--- src/rtl/store_lane_mux_if.sv ---
`default_nettype none
// +-----------------------------------------------------------------+
// | store_lane_mux_if : store request / lane-steered beat bundle    |
// | Revision 1.0                                                    |
// +-----------------------------------------------------------------+
interface store_lane_mux_if #(
  parameter int DATA_W = 32
);
  localparam int NB = DATA_W / 8;
  localparam int AW = $clog2(NB);

  logic              in_valid;
  logic              in_ready;
  logic [AW-1:0]     in_addr;
  logic [1:0]        in_size;
  logic [DATA_W-1:0] in_data;
  logic              out_valid;
  logic              out_ready;
  logic [DATA_W-1:0] out_data;
  logic [NB-1:0]     out_be;
  logic              out_err;

  modport slave (
    input  in_valid, in_addr, in_size, in_data, out_ready,
    output in_ready, out_valid, out_data, out_be, out_err
  );

  modport master (
    output in_valid, in_addr, in_size, in_data, out_ready,
    input  in_ready, out_valid, out_data, out_be, out_err
  );
endinterface
`default_nettype wire

--- src/rtl/store_lane_mux.sv ---
`default_nettype none
// +-----------------------------------------------------------------+
// | store_lane_mux : store-data lane replication and byte enables,  |
// | buffered behind a two-entry skid stage.      Revision 1.0       |
// +-----------------------------------------------------------------+
module store_lane_mux #(
  parameter int DATA_W     = 32,
  parameter bit BIG_ENDIAN = 1'b0
) (
  input  logic             clk,
  input  logic             rst,
  store_lane_mux_if.slave  bus
);
  localparam int NB = DATA_W / 8;

  localparam logic [1:0] ST_EMPTY = 2'd0;
  localparam logic [1:0] ST_ONE   = 2'd1;
  localparam logic [1:0] ST_FULL  = 2'd2;

  logic [3:0]        size_bytes;
  logic              illegal;
  logic              misaligned;
  logic [NB-1:0]     base_mask;
  logic [NB-1:0]     be_le;
  logic [NB-1:0]     be_lanes;
  logic [DATA_W-1:0] lane_data;
  logic [DATA_W-1:0] beat_data;
  logic [NB-1:0]     beat_be;
  logic              beat_err;

  always_comb begin
    size_bytes = 4'd1 << bus.in_size;
    illegal    = int'(size_bytes) > NB;
    misaligned = (4'(bus.in_addr) & (size_bytes - 4'd1)) != 4'd0;
    for (int i = 0; i < NB; i++) begin
      base_mask[i] = i < int'(size_bytes);
    end
    be_le = base_mask << bus.in_addr;
    // Lane i takes source byte (i mod S); S is a power of two so a mask suffices.
    for (int i = 0; i < NB; i++) begin
      lane_data[8*i +: 8] = bus.in_data[8*(i & (int'(size_bytes) - 1)) +: 8];
    end
  end

  generate
    if (BIG_ENDIAN) begin : g_big_endian
      always_comb begin
        for (int i = 0; i < NB; i++) begin
          be_lanes[i] = be_le[NB-1-i];
        end
      end
    end else begin : g_little_endian
      assign be_lanes = be_le;
    end
  endgenerate

  assign beat_err  = illegal | misaligned;
  assign beat_data = illegal ? bus.in_data : lane_data;
  assign beat_be   = beat_err ? '0 : be_lanes;

  logic [1:0]        state_q,    state_d;
  logic [DATA_W-1:0] out_data_q, out_data_d;
  logic [NB-1:0]     out_be_q,   out_be_d;
  logic              out_err_q,  out_err_d;
  logic [DATA_W-1:0] sk_data_q,  sk_data_d;
  logic [NB-1:0]     sk_be_q,    sk_be_d;
  logic              sk_err_q,   sk_err_d;
  logic              accept;
  logic              drain;

  // in_ready depends only on state, so backpressure never reaches the producer combinationally.
  assign bus.in_ready  = (state_q != ST_FULL);
  assign bus.out_valid = (state_q != ST_EMPTY);
  assign bus.out_data  = out_data_q;
  assign bus.out_be    = out_be_q;
  assign bus.out_err   = out_err_q;

  assign accept = bus.in_valid && (state_q != ST_FULL);
  assign drain  = bus.out_ready && (state_q != ST_EMPTY);

  always_comb begin
    state_d    = state_q;
    out_data_d = out_data_q;
    out_be_d   = out_be_q;
    out_err_d  = out_err_q;
    sk_data_d  = sk_data_q;
    sk_be_d    = sk_be_q;
    sk_err_d   = sk_err_q;
    case (state_q)
      ST_EMPTY: begin
        if (accept) begin
          out_data_d = beat_data;
          out_be_d   = beat_be;
          out_err_d  = beat_err;
          state_d    = ST_ONE;
        end
      end
      ST_ONE: begin
        if (accept && drain) begin
          out_data_d = beat_data;
          out_be_d   = beat_be;
          out_err_d  = beat_err;
        end else if (accept) begin
          sk_data_d = beat_data;
          sk_be_d   = beat_be;
          sk_err_d  = beat_err;
          state_d   = ST_FULL;
        end else if (drain) begin
          state_d = ST_EMPTY;
        end
      end
      ST_FULL: begin
        if (drain) begin
          out_data_d = sk_data_q;
          out_be_d   = sk_be_q;
          out_err_d  = sk_err_q;
          state_d    = ST_ONE;
        end
      end
      default: state_d = ST_EMPTY;
    endcase
  end

  always_ff @(posedge clk) begin
    if (rst) begin
      state_q    <= ST_EMPTY;
      out_data_q <= '0;
      out_be_q   <= '0;
      out_err_q  <= 1'b0;
      sk_data_q  <= '0;
      sk_be_q    <= '0;
      sk_err_q   <= 1'b0;
    end else begin
      state_q    <= state_d;
      out_data_q <= out_data_d;
      out_be_q   <= out_be_d;
      out_err_q  <= out_err_d;
      sk_data_q  <= sk_data_d;
      sk_be_q    <= sk_be_d;
      sk_err_q   <= sk_err_d;
    end
  end
endmodule
`default_nettype wire

--- src/flat_wrapper.sv ---
// flat-port wrapper written by rule: the top's interface ports become plain ports
module store_lane_mux_flat 
#(
  parameter int DATA_W     = 32,
  parameter bit BIG_ENDIAN = 1'b0
)
  (clk, rst, bus_in_valid, bus_in_addr, bus_in_size, bus_in_data, bus_out_ready, bus_in_ready, bus_out_valid, bus_out_data, bus_out_be, bus_out_err);
  store_lane_mux_if #(.DATA_W(DATA_W)) bus_i ();
  input  logic clk;
  input  logic rst;
  input wire logic [$bits(bus_i.in_valid)-1:0] bus_in_valid;
  input wire logic [$bits(bus_i.in_addr)-1:0] bus_in_addr;
  input wire logic [$bits(bus_i.in_size)-1:0] bus_in_size;
  input wire logic [$bits(bus_i.in_data)-1:0] bus_in_data;
  input wire logic [$bits(bus_i.out_ready)-1:0] bus_out_ready;
  output wire logic [$bits(bus_i.in_ready)-1:0] bus_in_ready;
  output wire logic [$bits(bus_i.out_valid)-1:0] bus_out_valid;
  output wire logic [$bits(bus_i.out_data)-1:0] bus_out_data;
  output wire logic [$bits(bus_i.out_be)-1:0] bus_out_be;
  output wire logic [$bits(bus_i.out_err)-1:0] bus_out_err;
  assign bus_i.in_valid = bus_in_valid;
  assign bus_i.in_addr = bus_in_addr;
  assign bus_i.in_size = bus_in_size;
  assign bus_i.in_data = bus_in_data;
  assign bus_i.out_ready = bus_out_ready;
  assign bus_in_ready = bus_i.in_ready;
  assign bus_out_valid = bus_i.out_valid;
  assign bus_out_data = bus_i.out_data;
  assign bus_out_be = bus_i.out_be;
  assign bus_out_err = bus_i.out_err;
  store_lane_mux #(.DATA_W(DATA_W), .BIG_ENDIAN(BIG_ENDIAN)) u_core (.clk(clk), .rst(rst), .bus(bus_i));
endmodule
--- config.mk ---
export PLATFORM = asap7
export DESIGN_NAME = store_lane_mux_flat
export DESIGN_NICKNAME = d
export VERILOG_FILES = /design/src/rtl/store_lane_mux_if.sv /design/src/rtl/store_lane_mux.sv /design/src/flat_wrapper.sv
export SDC_FILE = /design/constraint.sdc
export NUM_CORES = 1
export LEC_CHECK = 0
export ABC_CLOCK_PERIOD_IN_PS = 370
export BUFFER_PORTS_ARGS = -buffer_cell BUFx2_ASAP7_75t_R
export CAP_MARGIN = 15
export CORE_ASPECT_RATIO = 1.2
export CORE_UTILIZATION = 52
export CORNER = WC
export DETAILED_ROUTE_END_ITERATION = 16
export GPL_TIMING_DRIVEN = 0
export PLACE_DENSITY = 0.84
export RECOVER_POWER = 100
export SLEW_MARGIN = 25
export SYNTH_ARGS = -nofsm -noshare
export SYNTH_HDL_FRONTEND = slang
export SYNTH_SLANG_ARGS = --single-unit
export TNS_END_PERCENT = 5
--- constraint.sdc ---
# times in ps, capacitances in fF
create_clock -name clk -period 370 [get_ports clk]
set_clock_uncertainty 15 [all_clocks]
set_input_delay 111 -clock clk [delete_from_list [all_inputs] [get_ports clk]]
set_output_delay 111 -clock clk [all_outputs]
set_load 1 [all_outputs]
==> flow_summary.ini, run 1 <==
[finish]
nets = 669
fillers = 617
drive_above_1_share_pct = 54.10
fin_cells = 722
final_area_um2 = 76.73
diodes = 0
area_growth_pct = 22.65

[yosys]
ys_async_sr_fraction_pct = 0
yosys_warnings = 1
ys_types = 29
syn_avg_cell_area_um2 = 0.1176
ys_seq_elements = 76
synth_nets = 572
synth_cells = 532
yosysSeqAreaShare_pct = 35.42
synth_flop_cell = DFFHQNx1
synth_area_um2 = 62.56

[die]
initial_utilization_pct = 53.00
fp.coreArea_um2 = 118.0
fp-row-count = 44
dieArea_um2 = 168.4
die_h_um = 14.02
ioPinCount = 79
die_w_um = 12.01

[timing]
period_share_pct = 117.5
whs_ps = 42.02
max_freq_mhz = 2299
finalHoldViolCount = 0
slew_viol_final = 0
worst_slew_pin_slew_ps = 108.4
fin_crit_ps = 434.9
relSlewSlack_pct = 66.13
rsz0062_at_grt = yes
fin_ws_ps = -64.88
setup_viol = 76

[drt]
drcViolationCount = 0
wl_per_cell_um = 1.940
wl_m2_um = 490
routed-wl-m3_um = 705
drtAntennaViolNets = 0
dr_wl_m4_um = 152
vias = 4831
via_per_inst = 6.691
routed_wl_um = 1401
dr.pass1.iters = 4
first_iter_violations = 138

[power_and_ir_drop]
vdd_drop_max_mv = 2.934
net-switching-power_w = 0.0001278
pwr-share-clk_pct = 37.1
seqPwrFrac_pct = 41.0
combinationalPowerShare_pct = 21.9
p_per_area_mw_per_mm2 = 6870
switching_share_pct = 24.24
p_int_w = 0.0003983
power_leakage_nw = 1064

[global_route]
m3_usage_pct = 21.94
grt_first_pass_wirelength_um = 2223
grt_max_degree = 14
grtUsagem2_pct = 21.46
use_m4_pct = 2.890
gr-total-overflow = 0
grt_pass1_vias = 4540
track_usage_pct = 10.25
top_usage_layer = M3

[clock_tree]
clkTransAtPathRegs_ps = 38
cts_buffers = 9
clk_latency_ps = 93
htreeDepth = 3
cts_tree = built
clock_path_buffers = 2
clkSinkCount = 76
cts-root-buf = BUFx4

[place]
dp.final_hpwl_um = 1013
placed_area_um2 = 71.03
dpl_worst_slack_ps = -79.25
place_congestion = 0.5884
dp_cells = 694
port-buffer-count = 74

[status]
violations = setup timing
status = finished, violations left

[flow_run]
maxCapViolations = 0

[setup_path]
start_kind = flop
critPathKind = flop to output pin
cp.arrival_ps = 309
worstSetupEndpointType = output pin
critPathRequiredTime_ps = 244
crit_path_max_fanout = 4

[worst_hold_path]
hold_path.class = input pin to flop
-- kinds of logic (layout without fill, tap and decap cells) --
kind of cell           after synthesis  count (layout)  share of synthesized area (%)
buffers and inverters              157             259                          15.94
AO/OA/AOI/OAI                      148             148                          27.01
flip-flops                          76              76                          35.42
XOR/XNOR                             1               1                         0.2797
AND/OR/NAND/NOR                    150             150                          21.35
-- synthesized netlist by cell type (3+ instances only) --
master | number | area, um^2
DFFHQNx1 | 76 | 22.16
OA211x2 | 73 | 8.515
NAND2x1 | 72 | 6.299
BUFx2 | 71 | 5.176
INVx1 | 71 | 3.106
AND2x2 | 37 | 3.237
AO21x1 | 27 | 2.362
OA21x2 | 20 | 2.041
OR2x2 | 17 | 1.487
AOI211x1 | 11 | 1.925
NOR2x1 | 11 | 0.9623
AO32x1 | 9 | 1.050
BUFx3 | 7 | 0.6124
OR4x1 | 4 | 0.4082
AND3x1 | 3 | 0.2624
BUFx6f | 3 | 0.4374
OAI21x1 | 3 | 0.3499
OR3x1 | 3 | 0.2624
-- stage by stage --
stage                     utilization (%)  TNS (ps)  total power, W
after detailed placement            60.18     -5056       0.0003294
after CTS                           64.25     -2972       0.0005226
after global placement              60.18     -4865       0.0003284
after global routing                65.01     -4145       0.0005392
final                               65.01     -3551       0.0005271
after floorplan                         -    -469.7       0.0003027
-- layout by cell type (no fill, tap or decap), drive strengths merged --
cell,synthesis,routed
AND2,38,38
AND3,3,3
AO21,27,27
AO22,1,1
AO221,1,1
AO32,9,9
AOI21,2,2
AOI211,11,11
BUF,84,185
DFFHQN,76,76
INV,73,74
NAND2,73,73
NOR2,12,12
OA21,20,20
OA211,73,73
OA22,1,1
OAI21,3,3
OR2,17,17
OR3,3,3
OR4,4,4
XNOR2,1,1
-- worst paths after layout --
check | from | end | slack (ps) | cells past startpoint
hold reg to reg | u_core.bus.out_data[24] | u_core.bus.out_data[24] | 70 | 1
setup reg to reg | u_core.state_q[1] | u_core.bus.out_data[26] | -64 | 8
hold / removal | bus_out_ready | u_core.state_q[1] | 42 | 3
setup / recovery | u_core.state_q[0] | bus_in_ready | -65 | 5
-- state kept, by name, summed over array words and instances (netlist names) --
signal / flops
u_core.bus.out_err: 1
u_core.bus.out_be: 4
u_core.sk_data_q: 32
u_core.bus.out_data: 32
u_core.sk_err_q: 1
u_core.sk_be_q: 4
u_core.state_q: 2
-- power groups by stage --
| stage | clock network [W] | logic, W | registers (W) |
|---|---|---|---|
| 4_1_cts | 0.000195 | 0.000111 | 0.000216 |
| 2_1_floorplan | 0 | 0.0000795 | 0.000223 |
| 3_3_place_gp | 0 | 0.000105 | 0.000224 |
| 6_report | 0.000195 | 0.000115 | 0.000216 |
| 5_1_grt | 0.000201 | 0.000121 | 0.000217 |
| 3_5_place_dp | 0 | 0.000105 | 0.000224 |
-- routing by layer --
metal | share of wire [%] | vias to the layer above
M1 | - | 1902
M2 | 35 | 2548
M3 | 50 | 323
M4 | 11 | 56
M5 | 3.6 | 2
M6 | 0.071 | 0
M7 | 0 | -
-- critical path: stages (launching register included) --
cell and delay (ps):
DFFHQNx1 89, BUFx6f 35, AND2x4 33, INVx5 14
BUFx12f 23, BUFx6f 20
-- cell type report --
class | count | area [um^2] | share of cell area, %
timing repair buffer | 87 | 6.648 | 8.664
clock inverter | 1 | 0.07290 | 0.09500
multi-input combinational | 299 | 30.56 | 39.83
clock buffer | 15 | 2.843 | 3.705
buffer | 83 | 8.456 | 11.02
tap | 88 | 2.566 | 3.344
inverter | 73 | 3.426 | 4.465
sequential | 76 | 22.16 | 28.88
-- repair_timing --
| item | CTS | global route |
|---|---|---|
| hold buffers | 0 | 0 |
| endpoints found under the hold margin | 0 | 0 |
| gates cloned | 0 | 1 |
| resized for setup | 41 | 18 |
| setup buffers | 6 | 6 |
| pin swaps | 2 | 14 |
| setup endpoints to repair | 75 | 82 |
Power figures use the tool's default switching activity.
==> run 2, diff against run 1 <==
- CELL_PAD_IN_SITES_DETAIL_PLACEMENT: default -> 0
- CELL_PAD_IN_SITES_GLOBAL_PLACEMENT: default -> 2
- CORE_UTILIZATION: 52 -> 33
- PLACE_DENSITY: 0.84 -> 0.85
==> flow_summary.ini, run 2 (synthesized netlist as in run 1, its figures left out) <==
[place]
dpl_worst_slack_ps = -88.05
dp.final_hpwl_um = 1128
dp_cells = 716
port-buffer-count = 74
placed_area_um2 = 71.68
place_congestion = 0.5550

[drt]
via_per_inst = 6.285
drcViolationCount = 0
vias = 4638
wl_per_cell_um = 2.070
routed_wl_um = 1528
drtAntennaViolNets = 0
dr.pass1.iters = 4
first_iter_violations = 79

[clock_tree]
clkSinkCount = 76
clkTransAtPathRegs_ps = 36
cts_tree = built
clk_latency_ps = 94
clock_path_buffers = 2
cts.hold.buffers_added = 0
htreeDepth = 3
cts_buffers = 9
cts-root-buf = BUFx4

[timing]
setup_viol = 75
fin_ws_ps = -63.64
max_freq_mhz = 2306
relSlewSlack_pct = 65.15
finalHoldViolCount = 0
slew_viol_final = 0
worst_slew_pin_slew_ps = 111.5
rsz0062_at_grt = yes
period_share_pct = 117.2
fin_crit_ps = 433.6

[setup_path]
cp.arrival_ps = 487
start_kind = flop
worstSetupEndpointType = flop
crit_path_max_fanout = 10
critPathKind = flop to flop
critPathRequiredTime_ps = 424

[die]
ioPinCount = 79
die_w_um = 14.57
initial_utilization_pct = 33.63
die_h_um = 17.08
dieArea_um2 = 248.9
fp.coreArea_um2 = 186.0
fp-row-count = 55

[global_route]
grt_max_degree = 13
grt_first_pass_wirelength_um = 2309
gr-total-overflow = 0
grt_pass1_vias = 4537
track_usage_pct = 7.598

[finish]
multi_input_area_um2 = 30.55
area_growth_pct = 21.39
nets = 663
fin_util_pct = 40.82
fin_cells = 738
fillers = 992
final_area_um2 = 75.95
layout_commonest_cell = BUFx2
drive_above_1_share_pct = 53.66
final-seq-area_um2 = 22.16
final_cell_mix = 111 x BUFx2, 76 x DFFHQNx1, 73 x OA211x2
diodes = 0

[status]
status = finished, violations left
violations = setup timing

[power_and_ir_drop]
power_leakage_nw = 1038
vdd_drop_max_mv = 1.975
p_per_area_mw_per_mm2 = 6326

[worst_hold_path]
hold_path.class = input pin to flop

[flow_run]
maxCapViolations = 0
-- run 2: through the flow --
stage	total power, W	hold slack [ps]	TNS, ps
after floorplan	0.0003027	67.47	-469.7
after global placement	0.0003304	70.41	-5282
after detailed placement	0.0003310	70.76	-5525
after CTS	0.0004809	35.87	-3517
after global routing	0.0004951	40.32	-4485
final	0.0004804	43.58	-3500
-- run 2: path summary, 6_finish.rpt --
path,endpoint,cells past startpoint,from,slack (ps)
worst max-delay path,u_core.bus.out_data[28],8,u_core.state_q[1],-64
worst min-delay path,u_core.state_q[1],3,bus_out_ready,44
worst max register to register,u_core.bus.out_data[28],8,u_core.state_q[1],-64
worst min register to register,u_core.bus.out_data[24],1,u_core.bus.out_data[24],70
-- run 2: layout make-up --
type | instances | share of cell area (%)
buffer | 83 | 10.60
clock buffer | 15 | 2.726
inverter | 73 | 4.511
timing repair buffer | 81 | 8.447
clock inverter | 1 | 0.09599
sequential | 76 | 29.18
tap | 110 | 4.223
multi-input combinational | 299 | 40.22
-- run 2: layer usage --
metal,wire length (um),global-route usage [%],vias to the layer above
M6,0,0,0
M5,49,2.273,0
M4,108,2.442,51
M1,-,-,1890
M2,619,16.39,2480
M7,0,0,-
M3,751,15.82,217
-- run 2: what timing repair did --
action	in CTS	in global routing
setup endpoints to repair	75	93
pin swaps	4	4
setup buffers	6	1
resized for setup	39	28
-- run 2: critical path: stages, from the launching register on --
cell      delay (ps)
DFFHQNx1          99
BUFx3             50
NAND2x2           25
OAI21x1           23
AO21x1            43
BUFx6f            38
BUFx12f           31
OA211x2           56
AOI211x1          23
-- run 2: power by group --
group | internal (W) | switching, W | total (W) | leakage (nW)
clock network | 0.0000835 | 0.0000669 | 0.000151 | 39.0
logic | 0.0000624 | 0.0000503 | 0.000114 | 795
registers | 0.000209 | 0.00000713 | 0.000216 | 204
==> run 3, diff against run 2 <==
- ABC_CLOCK_PERIOD_IN_PS: 370 -> 540
- CORE_UTILIZATION: 33 -> 39
- PLACE_DENSITY: 0.85 -> 0.93
- TNS_END_PERCENT: 5 -> 20
- clock period: 370 -> 540 ps (I/O delays scaled with it)
==> flow_summary.ini, run 3 (synthesized netlist as in run 1, its figures left out) <==
[drt]
vias = 4671
drtAntennaViolNets = 0
drcViolationCount = 0
dr.pass1.iters = 4
first_iter_violations = 87
wl_per_cell_um = 1.997
via_per_inst = 6.470
routed_wl_um = 1442

[power_and_ir_drop]
vdd_drop_max_mv = 1.291
p_per_area_mw_per_mm2 = 4134
total_power_w = 0.0002973
power_leakage_nw = 916.8

[die]
fp-row-count = 51
die_h_um = 15.87
ioPinCount = 79
fp.coreArea_um2 = 158.4
initial_utilization_pct = 39.50
dieArea_um2 = 215.3
die_w_um = 13.56

[finish]
final_cell_mix = 154 x BUFx2, 76 x DFFHQNx1, 73 x NAND2x1, 73 x OA211x2, 71 x INVx1
drive_above_1_share_pct = 52.26
area_growth_pct = 14.96
fillers = 878
nets = 656
multi_input_area_um2 = 30.37
final-seq-area_um2 = 22.16
diodes = 0
layout_commonest_cell = BUFx2

[timing]
setup_viol = 0
rsz0062_at_grt = no
worst_slew_pin_slew_ps = 129.9
setup_tns_ps = 0
max_freq_mhz = 1925
relSlewSlack_pct = 59.41
finalHoldViolCount = 0
slew_viol_final = 0
period_share_pct = 96.20
fin_crit_ps = 519.5

[setup_path]
crit_family = buffers and inverters
critPathRequiredTime_ps = 363
cp.arrival_ps = 342
slowest_stage = DFFHQNx1
critPathMostFrequentCell = BUFx2
critPathKind = flop to output pin
crit_chain = BUFx2, AND2x4, INVx4, BUFx2
worstSetupEndpointType = output pin
crit_buf_inv = 3
crit_path_max_fanout = 17
start_kind = flop
max_stage_delay_ps = 77

[status]
status = finished clean

[clock_tree]
cts.hold.buffers_added = 0
cts_buffers = 9
cts-root-buf = BUFx4
clock_path_buffers = 2
cts_tree = built
htreeDepth = 3
clkTransAtPathRegs_ps = 33
postCtsSetupBuffers = 0
clk_latency_ps = 92
clkSinkCount = 76

[flow_run]
maxCapViolations = 0

[global_route]
track_usage_pct = 8.440
grt_pass1_vias = 4482
grt_max_degree = 18
grt_first_pass_wirelength_um = 2240
gr-total-overflow = 0

[place]
port-buffer-count = 74
dp.final_hpwl_um = 1093
place_congestion = 0.5691

[worst_hold_path]
hold_path.class = flop to flop
run 3: changes by cell type in the layout (fill, tap and decap cells not counted), moves of 2 or more:
cell and delta:
BUFx3 -33, INVx1 +3, BUFx2 +43, BUFx10 -2, BUFx6f -8, BUFx12f -6
run 3: final cells by class:
| type | count | share of cell area, % |
|---|---|---|
| Multi-Input combinational cell | 299 | 42.23 |
| Sequential cell | 76 | 30.81 |
| Buffer | 83 | 8.717 |
| Timing Repair Buffer | 74 | 7.501 |
| Inverter | 73 | 4.541 |
| Tap cell | 102 | 4.135 |
| Clock buffer | 14 | 1.966 |
| Clock inverter | 1 | 0.1014 |
run 3: metrics by stage:
| step | worst slack [ps] | util (%) | hold WS (ps) | instances | instance area, um^2 |
|---|---|---|---|---|---|
| final | 20.54 | 45.41 | 70.38 | 722 | 71.92 |
| after floorplan | 84.25 | - | 67.47 | 532 | 62.56 |
| after detailed placement | 29.03 | 44.79 | 70.79 | 708 | 70.93 |
| after CTS | 11.62 | 45.65 | 71.90 | 722 | 72.30 |
| after global placement | 35.35 | 44.79 | 70.49 | 708 | 70.93 |
| after global routing | 3.393 | 45.41 | 73.30 | 722 | 71.92 |
run 3: per-layer routing:
layer	wire length [um]	global-route usage, %
M2	568	18.33
M4	123	2.855
M5	58	2.937
M7	0	0
M3	692	17.06
M6	0	0
run 3: path summary, 6_finish.rpt:
kind / start / to / slack, ps / cells after the start
min reg2reg: u_core.bus.out_data[24] / u_core.bus.out_data[24] / 70 / 1
max reg2reg: u_core.state_q[1] / u_core.bus.out_data[29] / 83 / 8
max: u_core.state_q[0] / bus_in_ready / 21 / 4
min: u_core.bus.out_data[24] / u_core.bus.out_data[24] / 70 / 1
run 3: worst reg2reg max path, stage by stage (launching register included):
cell	delay (ps)
DFFHQNx1	83
BUFx6f	37
NAND2x1	34
OAI21x1	31
AO21x1	40
BUFx2	48
BUFx2	56
OA211x2	67
AOI211x1	23
run 3: report_power, final:
part,internal (W),switching (W)
logic,0.0000373,0.0000329
clock network,0.0000347,0.0000433
registers,0.000143,0.00000487
run 3: what timing repair did:
item | 4_1_cts | 5_1_grt
pin swaps | 0 | 0
resized for setup | 0 | 1
endpoints found under the setup margin | 1 | 1
